Note: the PDK is modified. The flow below ran on IHP SG13G2 with a modified .lib file, in which the cells' delays, pin capacitances and power were randomly rescaled. The results are therefore not those of the original IHP SG13G2. The other PDK files (.lef, .gds, wire RC) are unchanged.

===== src/rtl/serial_adder.sv =====
// Bit-serial N-bit adder: one full-add per clock, LSB first, result published on a done pulse.
// Define SERIAL_ADD_OVF_EN to add the signed-overflow output ovf.
module serial_adder #(
    parameter int N = 8
) (
    input  logic         clk,
    input  logic         rst,
    input  logic         start,
    input  logic [N-1:0] a,
    input  logic [N-1:0] b,
    input  logic         cin,
    output logic         busy,
    output logic         done,
    output logic [N-1:0] sum,
    output logic         cout
`ifdef SERIAL_ADD_OVF_EN
    ,
    output logic         ovf
`endif
);

    // Sized to hold N so the final increment never wraps.
    localparam int CW = $clog2(N + 1);

    typedef enum logic [1:0] {
        IDLE = 2'd0,
        ADD  = 2'd1,
        DONE = 2'd2
    } state_t;

    state_t         state, state_nxt;
    logic [N-1:0]   a_sh, b_sh, res_sh, res_in;
    logic           carry;
    logic [CW-1:0]  cnt;
    logic           sbit, cnxt, last;
`ifdef SERIAL_ADD_OVF_EN
    logic           c_msb;
`endif

    assign sbit = a_sh[0] ^ b_sh[0] ^ carry;
    assign cnxt = (a_sh[0] & b_sh[0]) | (a_sh[0] & carry) | (b_sh[0] & carry);
    assign last = (cnt == CW'(N - 1));
    assign busy = (state != IDLE);

    // Sum bits enter at the MSB so after N shifts bit 0 lands at index 0.
    generate
        if (N == 1) begin : g_res1
            assign res_in = sbit;
        end else begin : g_resn
            assign res_in = {sbit, res_sh[N-1:1]};
        end
    endgenerate

    always_ff @(posedge clk or posedge rst) begin
        if (rst) state <= IDLE;
        else     state <= state_nxt;
    end

    always_comb begin
        state_nxt = state;
        case (state)
            IDLE:    if (start) state_nxt = ADD;
            ADD:     if (last)  state_nxt = DONE;
            DONE:    state_nxt = IDLE;
            default: state_nxt = IDLE;
        endcase
    end

    always_ff @(posedge clk or posedge rst) begin
        if (rst) begin
            a_sh   <= '0;
            b_sh   <= '0;
            res_sh <= '0;
            carry  <= 1'b0;
            cnt    <= '0;
            sum    <= '0;
            cout   <= 1'b0;
            done   <= 1'b0;
`ifdef SERIAL_ADD_OVF_EN
            c_msb  <= 1'b0;
            ovf    <= 1'b0;
`endif
        end else begin
            done <= 1'b0;
            case (state)
                IDLE: begin
                    if (start) begin
                        a_sh  <= a;
                        b_sh  <= b;
                        carry <= cin;
                        cnt   <= '0;
                    end
                end
                ADD: begin
                    a_sh   <= a_sh >> 1;
                    b_sh   <= b_sh >> 1;
                    res_sh <= res_in;
                    carry  <= cnxt;
                    cnt    <= cnt + CW'(1);
`ifdef SERIAL_ADD_OVF_EN
                    // Carry entering the sign bit, needed for two's-complement overflow.
                    if (last) c_msb <= carry;
`endif
                end
                DONE: begin
                    sum  <= res_sh;
                    cout <= carry;
                    done <= 1'b1;
`ifdef SERIAL_ADD_OVF_EN
                    ovf  <= c_msb ^ carry;
`endif
                end
                default: ;
            endcase
        end
    end

endmodule


===== config.mk =====
export PLATFORM = ihp-sg13g2
export DESIGN_NAME = serial_adder
export DESIGN_NICKNAME = d
export VERILOG_FILES = /design/src/rtl/serial_adder.sv
export SDC_FILE = /design/constraint.sdc
export NUM_CORES = 1
export LEC_CHECK = 0
export BUFFER_PORTS_ARGS = -buffer_cell sg13g2_buf_4
export CELL_PAD_IN_SITES_DETAIL_PLACEMENT = 0
export CELL_PAD_IN_SITES_GLOBAL_PLACEMENT = 1
export CORE_ASPECT_RATIO = 1.1
export CORE_MARGIN = 20
export CORE_UTILIZATION = 51
export DETAILED_ROUTE_END_ITERATION = 10
export GPL_TIMING_DRIVEN = 1
export LIB_FILES = /design/modified/sg13g2_stdcell_typ_1p20V_25C.lib
export PLACE_DENSITY_LB_ADDON = 0.1
export SLEW_MARGIN = 20
export SYNTH_ARGS = -nofsm -noshare
export SYNTH_HDL_FRONTEND = slang
export SYNTH_SLANG_ARGS = --single-unit

===== constraint.sdc =====
create_clock -name clk -period 2.45 [get_ports clk]
set_input_delay 0.49 -clock clk [delete_from_list [all_inputs] [get_ports clk]]
set_output_delay 0.49 -clock clk [all_outputs]
set_load 0.1 [all_outputs]

===== ihp-sg13g2_excerpts/config.mk =====
# Excerpt of ihp-sg13g2/config.mk
# The design's config.mk overrides what is set with ?=.
export DONT_USE_CELLS += \
sg13g2_lgcp_1 \
sg13g2_sighold \
sg13g2_slgcp_1 \
sg13g2_dfrbp_2
export CORE_MARGIN ?= 17.5
export PLACE_DENSITY ?= 0.65
export MIN_ROUTING_LAYER    ?= Metal2
export MAX_ROUTING_LAYER    ?= Metal5

===== ihp-sg13g2_excerpts/tech.lef =====
# Excerpt of ihp-sg13g2/lef/sg13g2_tech.lef
LAYER Metal1
  TYPE ROUTING ;
  DIRECTION HORIZONTAL ;
  PITCH 0.42 ;
  WIDTH 0.16 ;
END Metal1
LAYER Metal2
  TYPE ROUTING ;
  DIRECTION VERTICAL ;
  PITCH 0.48 ;
  WIDTH 0.20 ;
END Metal2
LAYER Metal3
  TYPE ROUTING ;
  DIRECTION HORIZONTAL ;
  PITCH 0.42 ;
  WIDTH 0.20 ;
END Metal3
LAYER Metal4
  TYPE ROUTING ;
  DIRECTION VERTICAL ;
  PITCH 0.48 ;
  WIDTH 0.20 ;
END Metal4
LAYER Metal5
  TYPE ROUTING ;
  DIRECTION HORIZONTAL ;
  PITCH 0.42 ;
  WIDTH 0.20 ;
END Metal5
# Excerpt of ihp-sg13g2/lef/sg13g2_stdcell.lef
SITE CoreSite
  CLASS CORE ;
  SIZE 0.48 BY 3.78 ;
END CoreSite

===== ihp-sg13g2_excerpts/setRC.tcl =====
# Excerpt of ihp-sg13g2/setRC.tcl
# Resistance in kohm and capacitance in pF, per um of wire. Final timing uses extracted values instead.
set_layer_rc -layer Metal2 -resistance 2.53519E-03 -capacitance 1.69121E-04
set_layer_rc -layer Metal3 -resistance 1.54329E-03 -capacitance 1.82832E-04
set_layer_rc -layer Metal4 -resistance 6.31424E-04 -capacitance 1.66454E-04
set_layer_rc -layer Metal5 -resistance 6.84051E-04 -capacitance 8.57431E-05
set_wire_rc -signal -resistance 2.07259E-03 -capacitance 1.73072E-04
set_wire_rc -clock -resistance 2.48603E-03 -capacitance 1.44812E-04

===== ihp-sg13g2_excerpts/modified/cells.lib =====
/* modified .lib: these are not the original PDK's values */
/* Excerpt of the modified library that the flow read. Cells: for some kinds of gate, the type with
   the most total area after synthesis of the first run. It also covers part of the worst setup path
   after layout of the first run. Some of that path's arcs have their delay table, with only the
   index points near the path's slews and loads. Of an arc's conditions, only those that set its
   delay on the path are kept. The other tables are samples, cut to their first index points. Other
   cells, attributes and tables are omitted. */
/* /design/modified/sg13g2_stdcell_typ_1p20V_25C.lib (modified) */
library (sg13g2_stdcell_typ_1p20V_25C) {
  delay_model : table_lookup;
  capacitive_load_unit (1,pf);
  leakage_power_unit : "1pW";
  time_unit : "1ns";
  voltage_unit : "1V";
  input_threshold_pct_fall : 50;
  input_threshold_pct_rise : 50;
  nom_voltage : 1.2;
  output_threshold_pct_fall : 50;
  output_threshold_pct_rise : 50;
  slew_lower_threshold_pct_fall : 20;
  slew_lower_threshold_pct_rise : 20;
  slew_upper_threshold_pct_fall : 80;
  slew_upper_threshold_pct_rise : 80;
  power_lut_template (POWER_7x7ds1) {
    variable_1 : input_transition_time;
    variable_2 : total_output_net_capacitance;
  }
  lu_table_template (TIMING_DELAY_7x7ds1) {
    variable_1 : input_net_transition;
    variable_2 : total_output_net_capacitance;
  }
  power_lut_template (passive_POWER_7x1ds1) {
    variable_1 : input_transition_time;
  }
  cell (sg13g2_a21o_1) {
    area : 12.7008;
    cell_leakage_power : 74.3991;
    pin (X) {
      direction : "output";
      function : "((A1*A2)+B1)";
      timing () {
        related_pin : "A1";
        timing_sense : positive_unate;
        timing_type : combinational;
        cell_rise (TIMING_DELAY_7x7ds1) {
          index_1 ("0.0186, 0.0966, 0.174");
          index_2 ("0.001, 0.0234");
          values ( \
            "0.092884, 0.174179", \
            "0.134139, 0.215578", \
            "0.163377, 0.246107" \
          );
        }
      }
    }
    pin (A1) {
      direction : "input";
      capacitance : 0.00285346;
      rise_capacitance : 0.00284548;
      fall_capacitance : 0.00286145;
    }
    pin (A2) {
      direction : "input";
      capacitance : 0.00294771;
      rise_capacitance : 0.00299396;
      fall_capacitance : 0.00290144;
    }
    pin (B1) {
      direction : "input";
      capacitance : 0.00276321;
      rise_capacitance : 0.00283076;
      fall_capacitance : 0.00269568;
    }
  }
  cell (sg13g2_buf_1) {
    area : 7.2576;
    pin (X) {
      direction : "output";
      function : "A";
      timing () {
        related_pin : "A";
        timing_sense : positive_unate;
        timing_type : combinational;
        cell_rise (TIMING_DELAY_7x7ds1) {
          index_1 ("0.0186, 0.0966, 0.174");
          index_2 ("0.0234, 0.039, 0.0648, 0.108");
          values ( \
            "0.0910989, 0.125524, 0.182347, 0.277266", \
            "0.11789, 0.152371, 0.209105, 0.304169", \
            "0.134915, 0.169331, 0.22616, 0.321097" \
          );
        }
      }
    }
    pin (A) {
      direction : "input";
      capacitance : 0.00255763;
      rise_capacitance : 0.00259078;
      fall_capacitance : 0.00252448;
    }
  }
  cell (sg13g2_buf_8) {
    area : 23.5872;
    cell_leakage_power : 623.421;
    pin (X) {
      direction : "output";
      function : "A";
    }
    pin (A) {
      direction : "input";
      capacitance : 0.00967933;
      rise_capacitance : 0.009841;
      fall_capacitance : 0.00951767;
    }
  }
  cell (sg13g2_dfrbpq_1) {
    area : 48.9888;
    cell_leakage_power : 239.943;
    pin (Q) {
      direction : "output";
      function : "IQ";
      timing () {
        related_pin : "CLK";
        timing_sense : non_unate;
        timing_type : rising_edge;
        cell_rise (TIMING_DELAY_7x7ds1) {
          index_1 ("0.0186, 0.0966, 0.174");
          index_2 ("0.0234, 0.039");
          values ( \
            "0.214909, 0.256926", \
            "0.251911, 0.29404", \
            "0.276693, 0.318811" \
          );
        }
      }
    }
    pin (CLK) {
      direction : "input";
      capacitance : 0.00249271;
      rise_capacitance : 0.00267242;
      fall_capacitance : 0.00228306;
      internal_power () {
        rise_power (passive_POWER_7x1ds1) {
          index_1 ("0.0186, 0.0966, 0.174");
          values ( \
            "0.0106049, 0.0102341, 0.0102594" \
          );
        }
      }
    }
    pin (D) {
      direction : "input";
      capacitance : 0.00127766;
      rise_capacitance : 0.00126858;
      fall_capacitance : 0.00128675;
    }
    pin (RESET_B) {
      direction : "input";
      capacitance : 0.00457799;
      rise_capacitance : 0.00458693;
      fall_capacitance : 0.00457054;
    }
    ff (IQ,IQN) {
      clear : "RESET_B'";
      clocked_on : "CLK";
      next_state : "D";
    }
  }
  cell (sg13g2_inv_1) {
    area : 5.4432;
    cell_leakage_power : 39.692;
    pin (Y) {
      direction : "output";
      function : "!(A)";
      timing () {
        related_pin : "A";
        timing_sense : negative_unate;
        timing_type : combinational;
        cell_rise (TIMING_DELAY_7x7ds1) {
          index_1 ("0.0186, 0.0966, 0.174");
          index_2 ("0.001, 0.0234");
          values ( \
            "0.0207703, 0.0857459", \
            "0.0402317, 0.128653", \
            "0.0499539, 0.16264" \
          );
        }
      }
    }
    pin (A) {
      direction : "input";
      capacitance : 0.00252336;
      rise_capacitance : 0.0025689;
      fall_capacitance : 0.00247782;
    }
  }
  cell (sg13g2_mux2_1) {
    area : 18.144;
    cell_leakage_power : 140.413;
    pin (X) {
      direction : "output";
      function : "(!S*A0)+(S*A1)";
      timing () {
        related_pin : "A0";
        timing_sense : positive_unate;
        timing_type : combinational;
        cell_fall (TIMING_DELAY_7x7ds1) {
          index_1 ("0.0186, 0.0966");
          index_2 ("0.001, 0.0234, 0.039");
          values ( \
            "0.112735, 0.199075, 0.242548", \
            "0.149388, 0.236993, 0.280683" \
          );
        }
      }
      timing () {
        related_pin : "S";
        timing_sense : negative_unate;
        timing_type : combinational;
        when : "(A0 * !A1)";
        cell_fall (TIMING_DELAY_7x7ds1) {
          index_1 ("0.174, 0.3294");
          index_2 ("0.001, 0.0234, 0.039");
          values ( \
            "0.224189, 0.300617, 0.342839", \
            "0.259587, 0.336125, 0.378231" \
          );
        }
      }
      internal_power () {
        related_pin : "S";
        rise_power (POWER_7x7ds1) {
          index_1 ("0.0186, 0.0966");
          index_2 ("0.001, 0.0234");
          values ( \
            "0.00762449, 0.00794419", \
            "0.00754776, 0.00785125" \
          );
        }
      }
    }
    pin (A0) {
      direction : "input";
      capacitance : 0.00294738;
      rise_capacitance : 0.00299239;
      fall_capacitance : 0.00290236;
    }
    pin (A1) {
      direction : "input";
      capacitance : 0.00305769;
      rise_capacitance : 0.00310251;
      fall_capacitance : 0.00301286;
    }
    pin (S) {
      direction : "input";
      capacitance : 0.00535333;
      rise_capacitance : 0.00540239;
      fall_capacitance : 0.00530427;
    }
  }
  cell (sg13g2_nand2b_2) {
    area : 14.5152;
    pin (Y) {
      direction : "output";
      function : "!(!A_N*B)";
      timing () {
        related_pin : "A_N";
        timing_sense : positive_unate;
        timing_type : combinational;
        cell_rise (TIMING_DELAY_7x7ds1) {
          index_1 ("0.0186, 0.0966, 0.174");
          index_2 ("0.001, 0.0468");
          values ( \
            "0.0556783, 0.111709", \
            "0.0879975, 0.144543", \
            "0.109832, 0.167306" \
          );
        }
      }
    }
    pin (A_N) {
      direction : "input";
      capacitance : 0.00189172;
      rise_capacitance : 0.0019196;
      fall_capacitance : 0.00186386;
    }
    pin (B) {
      direction : "input";
      capacitance : 0.00482947;
      rise_capacitance : 0.00490921;
      fall_capacitance : 0.00474973;
    }
  }
  cell (sg13g2_nand3_1) {
    area : 9.072;
    cell_leakage_power : 47.0798;
    pin (Y) {
      direction : "output";
      function : "!(A*B*C)";
    }
    pin (A) {
      direction : "input";
      capacitance : 0.0024766;
      rise_capacitance : 0.00250754;
      fall_capacitance : 0.00244567;
    }
    pin (B) {
      direction : "input";
      capacitance : 0.00258816;
      rise_capacitance : 0.00267882;
      fall_capacitance : 0.0024975;
    }
    pin (C) {
      direction : "input";
      capacitance : 0.00256209;
      rise_capacitance : 0.00266621;
      fall_capacitance : 0.00245796;
    }
  }
  cell (sg13g2_nor2_1) {
    area : 7.2576;
    cell_leakage_power : 48.9249;
    pin (Y) {
      direction : "output";
      function : "!(A+B)";
      timing () {
        related_pin : "A";
        timing_sense : negative_unate;
        timing_type : combinational;
        cell_rise (TIMING_DELAY_7x7ds1) {
          index_1 ("0.0186, 0.0966, 0.174");
          index_2 ("0.001, 0.0234");
          values ( \
            "0.0322999, 0.133146", \
            "0.0505202, 0.157111", \
            "0.0604204, 0.178021" \
          );
        }
      }
    }
    pin (A) {
      direction : "input";
      capacitance : 0.00282783;
      rise_capacitance : 0.00280133;
      fall_capacitance : 0.00285434;
    }
    pin (B) {
      direction : "input";
      capacitance : 0.00271473;
      rise_capacitance : 0.00278328;
      fall_capacitance : 0.00264617;
    }
  }
  cell (sg13g2_o21ai_1) {
    area : 9.072;
    cell_leakage_power : 92.4472;
    pin (Y) {
      direction : "output";
      function : "!((A1+A2)*B1)";
      timing () {
        related_pin : "A1";
        timing_sense : negative_unate;
        timing_type : combinational;
        cell_rise (TIMING_DELAY_7x7ds1) {
          index_1 ("0.0186, 0.0966");
          index_2 ("0.001, 0.0234");
          values ( \
            "0.0815466, 0.272825", \
            "0.116325, 0.312359" \
          );
        }
      }
      internal_power () {
        related_pin : "B1";
        rise_power (POWER_7x7ds1) {
          index_1 ("0.0186, 0.0966, 0.174");
          index_2 ("0.001, 0.0234");
          values ( \
            "0.00136365, 0.00177718", \
            "0.00124016, 0.00158713", \
            "0.00135955, 0.00147065" \
          );
        }
      }
    }
    pin (A1) {
      direction : "input";
      capacitance : 0.00310183;
      rise_capacitance : 0.00318705;
      fall_capacitance : 0.00301661;
    }
    pin (A2) {
      direction : "input";
      capacitance : 0.00307335;
      rise_capacitance : 0.00324534;
      fall_capacitance : 0.00290137;
    }
    pin (B1) {
      direction : "input";
      capacitance : 0.00295286;
      rise_capacitance : 0.00303565;
      fall_capacitance : 0.00287007;
    }
  }
  cell (sg13g2_or3_1) {
    area : 12.7008;
    cell_leakage_power : 97.5384;
    pin (X) {
      direction : "output";
      function : "(A+B+C)";
      timing () {
        related_pin : "A";
        timing_sense : positive_unate;
        timing_type : combinational;
        cell_rise (TIMING_DELAY_7x7ds1) {
          index_1 ("0.0186, 0.0966, 0.174");
          index_2 ("0.001, 0.0234, 0.039");
          values ( \
            "0.0632653, 0.129553, 0.172389", \
            "0.103333, 0.170007, 0.212804", \
            "0.130574, 0.198319, 0.241078" \
          );
        }
      }
    }
    pin (A) {
      direction : "input";
      capacitance : 0.002698;
      rise_capacitance : 0.002709;
      fall_capacitance : 0.00268701;
    }
    pin (B) {
      direction : "input";
      capacitance : 0.00262874;
      rise_capacitance : 0.00266696;
      fall_capacitance : 0.00259052;
    }
    pin (C) {
      direction : "input";
      capacitance : 0.0024992;
      rise_capacitance : 0.00259937;
      fall_capacitance : 0.00239905;
    }
  }
  cell (sg13g2_xnor2_1) {
    area : 14.5152;
    cell_leakage_power : 114.913;
    pin (Y) {
      direction : "output";
      function : "!(A^B)";
      timing () {
        related_pin : "A";
        timing_sense : non_unate;
        timing_type : combinational;
        cell_rise (TIMING_DELAY_7x7ds1) {
          index_1 ("0.0186, 0.0966, 0.174");
          index_2 ("0.001, 0.0234, 0.039");
          values ( \
            "0.0582038, 0.199464, 0.295691", \
            "0.0876734, 0.233884, 0.330501", \
            "0.105981, 0.263613, 0.361064" \
          );
        }
      }
    }
    pin (A) {
      direction : "input";
      capacitance : 0.00562179;
      rise_capacitance : 0.00565498;
      fall_capacitance : 0.0055886;
    }
    pin (B) {
      direction : "input";
      capacitance : 0.00508831;
      rise_capacitance : 0.00510961;
      fall_capacitance : 0.00506701;
    }
  }
}

The following results are with the modified .lib, not the original.
Yosys cells after proc, flatten, opt, wreduce, memory -nomap -nowiden --
Cells that the tools add are included.
Word-level totals: flip-flop bits (word level) 41, input bits 20, output and inout port bits 11, logic and storage cells 39
Operators by class: add/subtract/negate cells 1, equal/unequal tests 5, mux-type cells 12, bitwise gates (word level) 7, reductions and logical operators 5
Operators by type and width (number):
- one-hot mux 8 bit (2 select lines) | 2
- two-way mux 8 bit | 2
- one-hot mux 4 bit (2 select lines) | 1
- adder 4 x 1 -> 4 bit (second input constant) | 1
- == test 4 x 3 -> 1 bit (second input constant) | 1
- two-way mux 2 bit | 2
- two-way mux 4 bit | 1
- != test 2 bit (second input constant) | 2
- one-hot mux 2 bit (2 select lines) | 1
- AND reduction 2 bit | 2
- nonzero test 2 bit | 2
- AND 1 bit | 3
- == test 2 x 1 -> 1 bit (second input constant) | 1
- == test 2 bit (second input constant) | 1
- zero test 2 bit | 1
- two-way mux 1 bit | 2
- bitwise OR 1 bit | 2
- one-hot mux 1 bit (2 select lines) | 1
- XOR 1 bit | 2

Logic depth before layout (Yosys ltp) --
Gate-level depths: netlist of the first run.
word-level depth 4, mapped depth 6, mapped depth without buffers 3

Least setup slack after synthesis of the first run --
OpenSTA, ideal clock, no wires.
kind register to output, start register state[1], end output port busy, data arrival time 0.639 ns, data required time 1.960 ns, slack 1.321 ns, stages on the path, launching flop included 4, path through dfrbpq_1 > buf_1 > nor2_1 > inv_1
Between the ends: cells in the longest elaborated chain, start to end 1
RTL lines:
- from (decl) | line 31 | state_t state, state_nxt;
- from (signal assigned) | line 56 | else state <= state_nxt;
- nonzero test 2 bit | line 43 | assign busy = (state != IDLE);
- to (decl) | line 12 | output logic busy,
Every way passes these cells.

Worst setup path in the final report of the first run --
start register state[1], end register a_sh[3]
Between the ends: cells in the longest elaborated chain, start to end 3, elaborated cells on any way between the ends 6
RTL lines:
- == test 2 x 1 -> 1 bit or zero test 2 bit (tied branches) | line 85 | case (state)
- nonzero test 2 bit (no source line) or != test 2 bit (tied branches)
- AND reduction 2 bit (no source line)
- to (signal assigned) | line 95 | a_sh <= a_sh >> 1;
- to (decl) | line 32 | logic [N-1:0] a_sh, b_sh, res_sh, res_in;
Parallel ways exist; a longest one is shown, timed or not. A chain may end at the register's enable or synchronous reset.

Cells and area after synthesis of the first run, for the excerpt's cell types --
Instances and area:
- dfrbpq_1 | number 41, total area 2008.5 sq um
- mux2_1 | number 46, total area 834.6 sq um
- o21ai_1 | number 13, total area 117.9 sq um
- nand3_1 | number 6, total area 54.4 sq um
- buf_8 | number 2, total area 47.2 sq um
- inv_1 | number 6, total area 32.7 sq um
- nor2_1 | number 4, total area 29.0 sq um
- nand2b_2 | number 1, total area 14.5 sq um
- xnor2_1 | number 1, total area 14.5 sq um
- a21o_1 | number 1, total area 12.7 sq um
- or3_1 | number 1, total area 12.7 sq um
- buf_1 | number 1, total area 7.3 sq um
- other types (9) | number 14, total area 166.9 sq um
- total | number 137, total area 3353.0 sq um

Worst setup path after layout of the first run, arc by arc --
Extracted parasitics: loads include the wires, and delays are computed at the effective capacitance, not at the whole load.
Launch: kind register to register, clock arrival at the launching flip-flop 0.1734 ns
Arc by arc:
- dfrbpq_1 | pins CLK to Q, edges rise to rise, input wire delay 0.0000 ns, input slew 0.0320 ns, output load 0.0313 pF, arc delay 0.2421 ns, output arrival 0.4155 ns
- nand2b_2 | pins A_N to Y, edges rise to rise, input wire delay 0.0006 ns, input slew 0.1285 ns, output load 0.0412 pF, arc delay 0.1468 ns, output arrival 0.5629 ns
- buf_1 | pins A to X, edges rise to rise, input wire delay 0.0002 ns, input slew 0.0849 ns, output load 0.0379 pF, arc delay 0.1456 ns, output arrival 0.7086 ns
- buf_1 | pins A to X, edges rise to rise, input wire delay 0.0003 ns, input slew 0.1261 ns, output load 0.0543 pF, arc delay 0.1922 ns, output arrival 0.9011 ns
- mux2_1 | pins S to X, edges rise to fall, input wire delay 0.0006 ns, input slew 0.1782 ns, output load 0.0081 pF, arc delay 0.2494 ns, output arrival 1.1512 ns
- mux2_1 | pins A0 to X, edges fall to fall, input wire delay 0.0001 ns, input slew 0.0558 ns, output load 0.0024 pF, arc delay 0.1357 ns, output arrival 1.2870 ns
End of the path: data arrival time 1.2870 ns, data required time 2.5080 ns, slack 1.2210 ns

The following results are with the modified .lib, not the original.
==> metrics.cfg, run 1 <==
[synthesis]
synth.area.top_cells = dfrbpq_1 (60%), mux2_1 (25%), o21ai_1 (3.5%), nand3_1 (1.6%), buf_8 (1.4%)
synth_common_cells = mux2_1 (46), dfrbpq_1 (41), o21ai_1 (13)
yosysUniqueCellTypes = 21
ys.flop_type = dfrbpq_1
synthCells = 137
yosysMostFrequentCell = mux2_1
yosys.area.top_type = dfrbpq_1
syn_area_per_cell_um2 = 24.5
synth_top_area_share_pct = 59.9
ys_ff_latch = 41
yosysSeqAreaShare_pct = 59.9
syn_nets = 157
synth_area_mm2 = 0.00335
synth_warnings = 1

[clock_network]
cts_hold_buffers = 0
postCtsSetupBuffers = 0
ctsResizeCount = 0
clk_latency_ps = 170
cts-root-buf = buf_4
cts-buffers-inserted = 9
cts_sinks = 41
cts_tree = built
cts_buffer_depth = 2
cts.reportedPaths.clkPinSlew_ps = 30
cts-htree-levels = 3

[sta]
max_freq_mhz = 814
period_needed_ps = 1230
timing.max_slew.rel_slack_pct = 90.5
rsz0062_at_grt = false
layout_setup_ws_ps = 1220
fin_setup_tns_ps = 0
tightest_slew_ps = 238
fin_crit_sh_pct = 50.2
setup_violations = 0
drv_fanout = 0
finalHoldViolCount = 0
finClkSkew_ps = 2.44
drv_slew = 0

[pwr]
power.density_mw_per_mm2 = 590
p_leak_nw = 81.6
ir_drop_mv = 2.71
power.total_mw = 2.32

[placement]
post-place-ws_ps = 1080
place_hpwl_um = 3680
numPortBuffers = 30
routabilityCongestion = 0.495
dpl.cell_count = 173

[job]
maxCapViolCount = 0

[grt]
overflow = 0
antenna_found_initial = 0
grt_pass1_wl_um = 7690
grt.total_usage_pct = 4.93
grt_max_degree = 9
grt_pass1_vias = 1232

[layout]
area_growth_pct = 17.3
layout-drive-gt1-share_pct = 21.2
diodes = 0
fin_cells = 189
finalNetCount = 204

[floorplanning]
ios = 31
start_util_pct = 55.0
dieArea_mm2 = 0.0147
n_tap_cell = 0
core_area_mm2 = 0.00610
die_h_um = 125
rows = 21
die_x_um = 117

[worst_hold_path]
hp-class = register to register

[setup_path]
crit_type = register to register
worstSetupEndpointType = register
cp.arrival_ps = 1290
worstPathMaxFanout = 8
worstPathRequired_ps = 2510
startpoint_type = register

[routing]
drt_iter0_markers = 39
drc = 0
post_drt_wl_per_cell_um = 25.5
first_pass_iters = 4
vias = 1114
drtAntennaViolNets = 0
drt_wl_total_um = 4810
via_per_inst = 5.89

[outcome]
status = complete, no violations

-- layout by cell type (no fill, tap or decap) --
| master | count |
|---|---|
| nor2_1 | 4 |
| inv_1 | 6 |
| buf_4 | 39 |
| o21ai_1 | 13 |
| nor3_1 | 1 |
| xor2_1 | 1 |
| or3_1 | 1 |
| or2_1 | 1 |
| nand2_1 | 5 |
| nand4_1 | 1 |
| dfrbpq_1 | 41 |
| a21o_1 | 1 |
| buf_1 | 20 |
| nand2b_1 | 1 |
| nand3_1 | 6 |
| mux2_1 | 46 |
| nand2b_2 | 1 |
| xnor2_1 | 1 |
-- through the flow --
stage                     util [%]  area (um^2)  hold WS, ps
after global placement        61.5         3750          279
final                         64.5         3930          295
after global routing          64.5         3930          310
after detailed placement      61.5         3750          285
after CTS                     64.5         3930          295
after floorplan                  -         3350          264
-- final cells by class --
class	count	area (um^2)
fill	304	2160
sequential	41	2010
multi-input combinational	83	1180
timing repair buffer	43	530
clock buffer	16	181
inverter	6	32.7
-- state kept, by name (all words and copies together), names as in the netlist --
register	flops
a_sh	8
b_sh	8
carry	1
cnt	4
cout	1
done	1
res_sh	8
state	2
sum	8
-- cell families (layout without fill, tap and decap cells) --
group | count (synthesis) | after routing | synth area share (%)
xor+xnor | 2 | 2 | 0.866
buf+inv | 13 | 65 | 4.92
simple gates | 21 | 21 | 5.52
compound gates | 14 | 14 | 3.90
flops | 41 | 41 | 59.9
mux | 46 | 46 | 24.9
-- per-layer routing --
| metal | vias up | routed length [um] | GRT usage (%) |
|---|---|---|---|
| Metal5 | - | 0 | 0 |
| Metal4 | 0 | 86 | 0 |
| Metal3 | 18 | 2180 | 8.26 |
| Metal2 | 483 | 2540 | 11.9 |
| Metal1 | 613 | - | - |
-- final timing paths --
kind	start	to	slack, ps	depth (start not counted)
worst max-delay path	state[1]	a_sh[3]	1220	5
max in group asynchronous	rst	sum[4]	1400	5
worst min register to register	b_sh[7]	b_sh[7]	300	2
min in group asynchronous	rst	b_sh[1]	550	2
worst max register to register	state[1]	a_sh[3]	1220	5
worst min-delay path	b_sh[7]	b_sh[7]	300	2
-- where the power goes --
part / total, mW / switching, mW / internal (mW)
clock: 0.259 / 0.145 / 0.114
sequential: 1.36 / 0.119 / 1.24
combinational: 0.701 / 0.385 / 0.316
-- worst max-delay path, stage by stage (launching register included) --
cell      delay, ps
dfrbpq_1        240
nand2b_2        150
buf_1           150
buf_1           190
mux2_1          250
mux2_1          140
(Power assumes the default switching activity.)
==> inputs of run 2 (changes only) <==
--- a/config.mk
+++ b/config.mk
@@ -5,12 +5,13 @@
 export SDC_FILE = /design/constraint.sdc
 export NUM_CORES = 1
 export LEC_CHECK = 0
+export ABC_AREA = 1
 export BUFFER_PORTS_ARGS = -buffer_cell sg13g2_buf_4
 export CELL_PAD_IN_SITES_DETAIL_PLACEMENT = 0
 export CELL_PAD_IN_SITES_GLOBAL_PLACEMENT = 1
 export CORE_ASPECT_RATIO = 1.1
 export CORE_MARGIN = 20
-export CORE_UTILIZATION = 51
+export CORE_UTILIZATION = 40
 export DETAILED_ROUTE_END_ITERATION = 10
 export GPL_TIMING_DRIVEN = 1
 export LIB_FILES = /design/modified/sg13g2_stdcell_typ_1p20V_25C.lib
==> constraint.sdc (replaced) <==
create_clock -name clk -period 1 [get_ports clk]
set_input_delay 0.2 -clock clk [delete_from_list [all_inputs] [get_ports clk]]
set_output_delay 0.2 -clock clk [all_outputs]
set_load 0.1 [all_outputs]
The following results are with the modified .lib, not the original.
==> run 2 against run 1 <==
  * Via count increased by 29%
  * Cell area increased by 3.9%
  * Die area increased by 19%
  * Sequential cell count unchanged
  * Clock power increased by 140%
  * Non-clock buffer count increased by 9
  * Cell count increased by 44%
  * Area after synthesis increased by 1.6%
  * Sequential power increased by 150%
  * Combinational power increased to 2.8 times the previous value
  * First-iteration DRC count increased by 21%
  * Routed wire length increased by 19%
  * Largest cell class unchanged
==> metrics.cfg, run 2 <==
[outcome]
status = complete, no violations

[floorplanning]
n_tap_cell = 0
die_h_um = 137
core_area_mm2 = 0.00797
ios = 31
die_x_um = 128
start_util_pct = 42.8
rows = 24
dieArea_mm2 = 0.0175

[routing]
drtAntennaViolNets = 0
drt_wl_total_um = 5720
drc = 0
vias = 1433
via_per_inst = 5.25
post_drt_wl_per_cell_um = 20.9
first_pass_iters = 4
drt_iter0_markers = 47

[synthesis]
synth_common_cells = nand2_1 (51), dfrbpq_1 (41), nor2_1 (30)
syn_area_per_cell_um2 = 16.0
synth_area_mm2 = 0.00341
synth_warnings = 1
syn_nets = 233
synth_top_area_share_pct = 58.9
synth.area.top_cells = dfrbpq_1 (59%), nand2_1 (11%), nor2_1 (6.4%), nand3_1 (5.1%), nor2b_1 (4.3%)
ys_ff_latch = 41
yosysUniqueCellTypes = 17
yosys.area.top_type = dfrbpq_1
synthCells = 213
yosysSeqAreaShare_pct = 58.9
yosysMostFrequentCell = nand2_1
ys.flop_type = dfrbpq_1

[job]
maxCapViolCount = 0

[pwr]
power.density_mw_per_mm2 = 1460
ir_drop_mv = 9.62
p_leak_nw = 129
power.total_mw = 5.96

[setup_path]
cp.arrival_ps = 640
worstSetupEndpointType = primary output
startpoint_type = register
worstPathRequired_ps = 800
crit_type = register to primary output
worstPathMaxFanout = 6

[layout]
layout-drive-gt1-share_pct = 17.2
mostFrequentLayoutCell = nand2_1
finalNetCount = 288
area_growth_pct = 19.9
fin_cells = 273
finish.utilization_pct = 51.3
layout_common_cells = nand2_1 (51), dfrbpq_1 (41), buf_4 (39)
diodes = 0

[sta]
drv_fanout = 0
layout_setup_ws_ps = 156
tightest_slew_ps = 172
max_freq_mhz = 1180
fin_crit_sh_pct = 84.4
period_needed_ps = 844
drv_slew = 0
finClkSkew_ps = 4.26
setup_violations = 0
rsz0062_at_grt = false
finalHoldViolCount = 0
fin_setup_tns_ps = 0
timing.max_slew.rel_slack_pct = 93.1

[placement]
place_hpwl_um = 4450
routabilityCongestion = 0.496
dpl.cell_count = 257
numPortBuffers = 30
post-place-ws_ps = 155

[clock_network]
cts-root-buf = buf_4
cts-buffers-inserted = 9
clk_latency_ps = 170
cts.reportedPaths.clkPinSlew_ps = 30
postCtsSetupBuffers = 0
cts_sinks = 41
cts_hold_buffers = 0
cts_buffer_depth = 2
cts_tree = built
ctsResizeCount = 0
cts-htree-levels = 3

[grt]
antenna_found_initial = 0
grt_max_degree = 9
grt_pass1_wl_um = 9350
grt.total_usage_pct = 4.81
grt_pass1_vias = 1597
overflow = 0

[worst_hold_path]
hp-class = input port to register

-- run 2: changes by cell type in the layout (fill, tap and decap cells not counted), sizes merged, moves of 3 or more --
cell   previous run  this run
nand2             5        52
mux2             46         0
a21oi             0        12
buf              59        68
o21ai            13        10
nor2b             0        16
nand3             6        19
inv               6        20
nor2              4        32
-- run 2: stage by stage --
stage / hold slack (ps) / cell area (um^2)
after floorplan: 239 / 3410
after global placement: 257 / 3900
after detailed placement: 258 / 3900
after CTS: 199 / 4080
after global routing: 198 / 4080
final: 193 / 4080
-- run 2: metal layers --
metal | wire (um) | vias to the layer above | track usage [%]
Metal4 | 57 | 0 | 0.0515
Metal1 | - | 814 | -
Metal2 | 3150 | 609 | 11.7
Metal3 | 2500 | 10 | 7.88
Metal5 | 0 | - | 0
-- run 2: where the power goes --
part | internal [mW] | switching, mW
Sequential | 3.11 | 0.259
Clock | 0.278 | 0.356
Combinational | 0.579 | 1.37
Total | 3.97 | 1.98
-- run 2: cell type report --
cell class | count | area [um^2]
Inverter | 20 | 116
Timing Repair Buffer | 52 | 595
Clock buffer | 16 | 181
Fill cell | 476 | 3880
Sequential cell | 41 | 2010
Multi-Input combinational cell | 144 | 1180
-- run 2: worst max-delay path, cell delays in order (launching register included) --
cell and delay (ps):
dfrbpq_1 240, nor2_1 60, inv_1 40, buf_4 130
-- run 2: worst paths after layout --
kind	startpoint	end	slack, ps	cells after the start
worst max-delay path	state[0]	busy	160	3
worst min-delay path	b[7]	b_sh[7]	190	3
worst max register to register	state[0]	cnt[3]	160	6
worst min register to register	cnt[3]	state[1]	270	1
max in group asynchronous	rst	cnt[0]	500	3
min in group asynchronous	rst	res_sh[3]	270	2
-- run 2: logic make-up (layout without fill, tap and decap cells) --
group | after synthesis | count (layout) | synth area share, %
AO/OA/AOI/OAI | 22 | 22 | 6.18
buffers and inverters | 28 | 88 | 6.34
flip-flops | 41 | 41 | 58.9
AND/OR/NAND/NOR | 122 | 122 | 28.5
==> inputs of run 3 (changes only) <==
--- a/config.mk
+++ b/config.mk
@@ -11,7 +11,7 @@
 export CELL_PAD_IN_SITES_GLOBAL_PLACEMENT = 1
 export CORE_ASPECT_RATIO = 1.1
 export CORE_MARGIN = 20
-export CORE_UTILIZATION = 40
+export CORE_UTILIZATION = 44
 export DETAILED_ROUTE_END_ITERATION = 10
 export GPL_TIMING_DRIVEN = 1
 export LIB_FILES = /design/modified/sg13g2_stdcell_typ_1p20V_25C.lib
==> constraint.sdc (replaced) <==
create_clock -name clk -period 0.82 [get_ports clk]
set_input_delay 0.164 -clock clk [delete_from_list [all_inputs] [get_ports clk]]
set_output_delay 0.164 -clock clk [all_outputs]
set_load 0.1 [all_outputs]
The following results are with the modified .lib, not the original.
==> run 3 against run 2 <==
  * Sequential cell count stayed put
  * Total power grew 25%
  * Critical endpoint unchanged
  * Die area down 6.4%
  * Worst hold slack got worse by 47 ps
  * Largest power group unchanged
  * Cell area rose by 4.1%
  * Clock power is 25% higher
  * Utilization up 7.3 points
  * Register-to-register slack worse by 90 ps
==> metrics.cfg, run 3 (synthesized netlist as in run 2, its figures left out) <==
[outcome]
status = complete, no violations

[setup_path]
path_buf_inv = 2
crit_type = register to primary output
cp_top_family = flip-flops
worstPathRequired_ps = 660
startpoint_type = register
worstSetupEndpointType = primary output
cp.depth = 3
rr_worst_depth = 8
slowest_delay_ps = 200
path_cells = nor2_2, inv_1, buf_4
rr_endpoint = carry
r2r_start = state[0]
crit_path_top_delay_cell = dfrbpq_2
ff2ff_setup_slack_ps = 70
worstPathMaxFanout = 6
cp.arrival_ps = 600

[grt]
grt_pass1_vias = 1572
grt.total_usage_pct = 5.19
overflow = 0
grt_use_metal2_pct = 14.1
use_metal4_pct = 0
antenna_found_initial = 0
grt-busiest-layer = Metal2
grt_pass1_wl_um = 9530
grt_max_degree = 9
grt_use_metal3_pct = 7.49

[floorplanning]
ios = 31
rows = 23
die_x_um = 124
start_util_pct = 46.9
die_h_um = 132
n_tap_cell = 0
core_area_mm2 = 0.00726
dieArea_mm2 = 0.0164

[routing]
via_per_inst = 5.38
first_pass_iters = 4
drc = 0
vias = 1495
post_drt_wl_per_cell_um = 20.7
drt_wl_total_um = 5760
drtAntennaViolNets = 0
drt_iter0_markers = 60

[pwr]
seq_power_share_pct = 55.4
power.total_mw = 7.43
internal_power_mw = 4.95
ir_drop_mv = 15.5
power_frac_comb_pct = 33.9
switching_power_mw = 2.47
p_clk_share_pct = 10.7
p_leak_nw = 108
power.density_mw_per_mm2 = 1750
p_sw_share_pct = 33.3

[worst_hold_path]
min_to = a_sh[7]
hp-class = input port to register
hold_path.startpoint = a[7]
whs_path_depth = 3

[clock_network]
cts_hold_buffers = 0
cts_buffer_depth = 2
cts-buffers-inserted = 9
cts.reportedPaths.clkPinSlew_ps = 30
cts_sinks = 41
cts-root-buf = buf_4
cts-htree-levels = 3
cts_tree = built
clk_latency_ps = 180

[sta]
finClkSkew_ps = 3.43
fin_crit_sh_pct = 93.4
drv_slew = 0
finalHoldViolCount = 0
drv_fanout = 0
period_needed_ps = 766
setup_violations = 0
max_freq_mhz = 1310
tightest_slew_ps = 174
timing.max_slew.rel_slack_pct = 93.1

[layout]
mostFrequentLayoutCell = nand2_1
layout_common_cells = nand2_1 (50), dfrbpq_1 (39), buf_4 (39)
fin_cells = 278
stdcell_area_mm2 = 0.00425
nFillCells = 403
finalNetCount = 293
area_growth_pct = 24.8
diodes = 0
multiInputGateArea_mm2 = 0.00119
layout-drive-gt1-share_pct = 22.3
seq_area_mm2 = 0.00201

[placement]
place_hpwl_um = 4490
routabilityCongestion = 0.486
numPortBuffers = 30
dpl.cell_count = 262
placed_cell_area_mm2 = 0.00406

[job]
maxCapViolCount = 0

[run 3: cell count changes in the layout (fill, tap and decap cells not counted), moves of 2 or more]
cell,previous run,this run
buf_1,29,23
buf_2,0,4
buf_8,0,7
dfrbpq_1,41,39
dfrbpq_2,0,2
[run 3: cell type report]
cell class                      instances  area share, %
Clock buffer                           16           4.27
Inverter                               20           2.73
Multi-Input combinational cell        144           28.0
Sequential cell                        41           47.3
Timing Repair Buffer                   57           17.7
[run 3: per-stage QoR]
stage	hold WS, ps	TNS, ps	setup WS (ps)	utilization, %
CTS	146	0	25.1	58.5
global route	160	-2.42	-2.42	58.6
global placement	259	0	78.3	55.9
finish	146	0	54.0	58.6
detailed placement	260	0	53.2	55.9
floorplan	239	0	87.0	-
[run 3: worst max path at each step]
stage	startpoint	endpoint	slack [ps]
floorplan	state[0]	busy	90
global placement	start	a_sh[0]	80
detailed placement	state[0]	b_sh[2]	50
CTS	state[0]	busy	30
global route	state[0]	a_sh[2]	-2
finish	state[0]	busy	50
[run 3: repair_timing]
item | 4_1_cts | 5_1_grt
setup endpoints to repair | 1 | 21
resized for setup | 1 | 3
setup buffers | 0 | 0
[run 3: per-layer routing]
metal,wire [um],vias up
Metal5,0,-
Metal4,46,0
Metal3,2330,12
Metal2,3380,658
Metal1,-,825
[run 3: worst reg2reg max path: stages, from the launching register on]
cell and delay, ps:
dfrbpq_2 210, buf_1 80, inv_4 30, nor2_2 50, buf_1 100, nand2_1 60
nor2b_1 50, nor2_1 30, nor2_1 30
[run 3: power groups by stage]
stage | Sequential (mW) | Combinational (mW) | Clock [mW]
2_1_floorplan | 4.69 | 1.22 | 0
3_3_place_gp | 4.12 | 2.48 | 0
3_5_place_dp | 4.14 | 2.54 | 0
4_1_cts | 4.12 | 2.55 | 0.825
5_1_grt | 4.19 | 2.80 | 0.891
6_report | 4.11 | 2.52 | 0.795
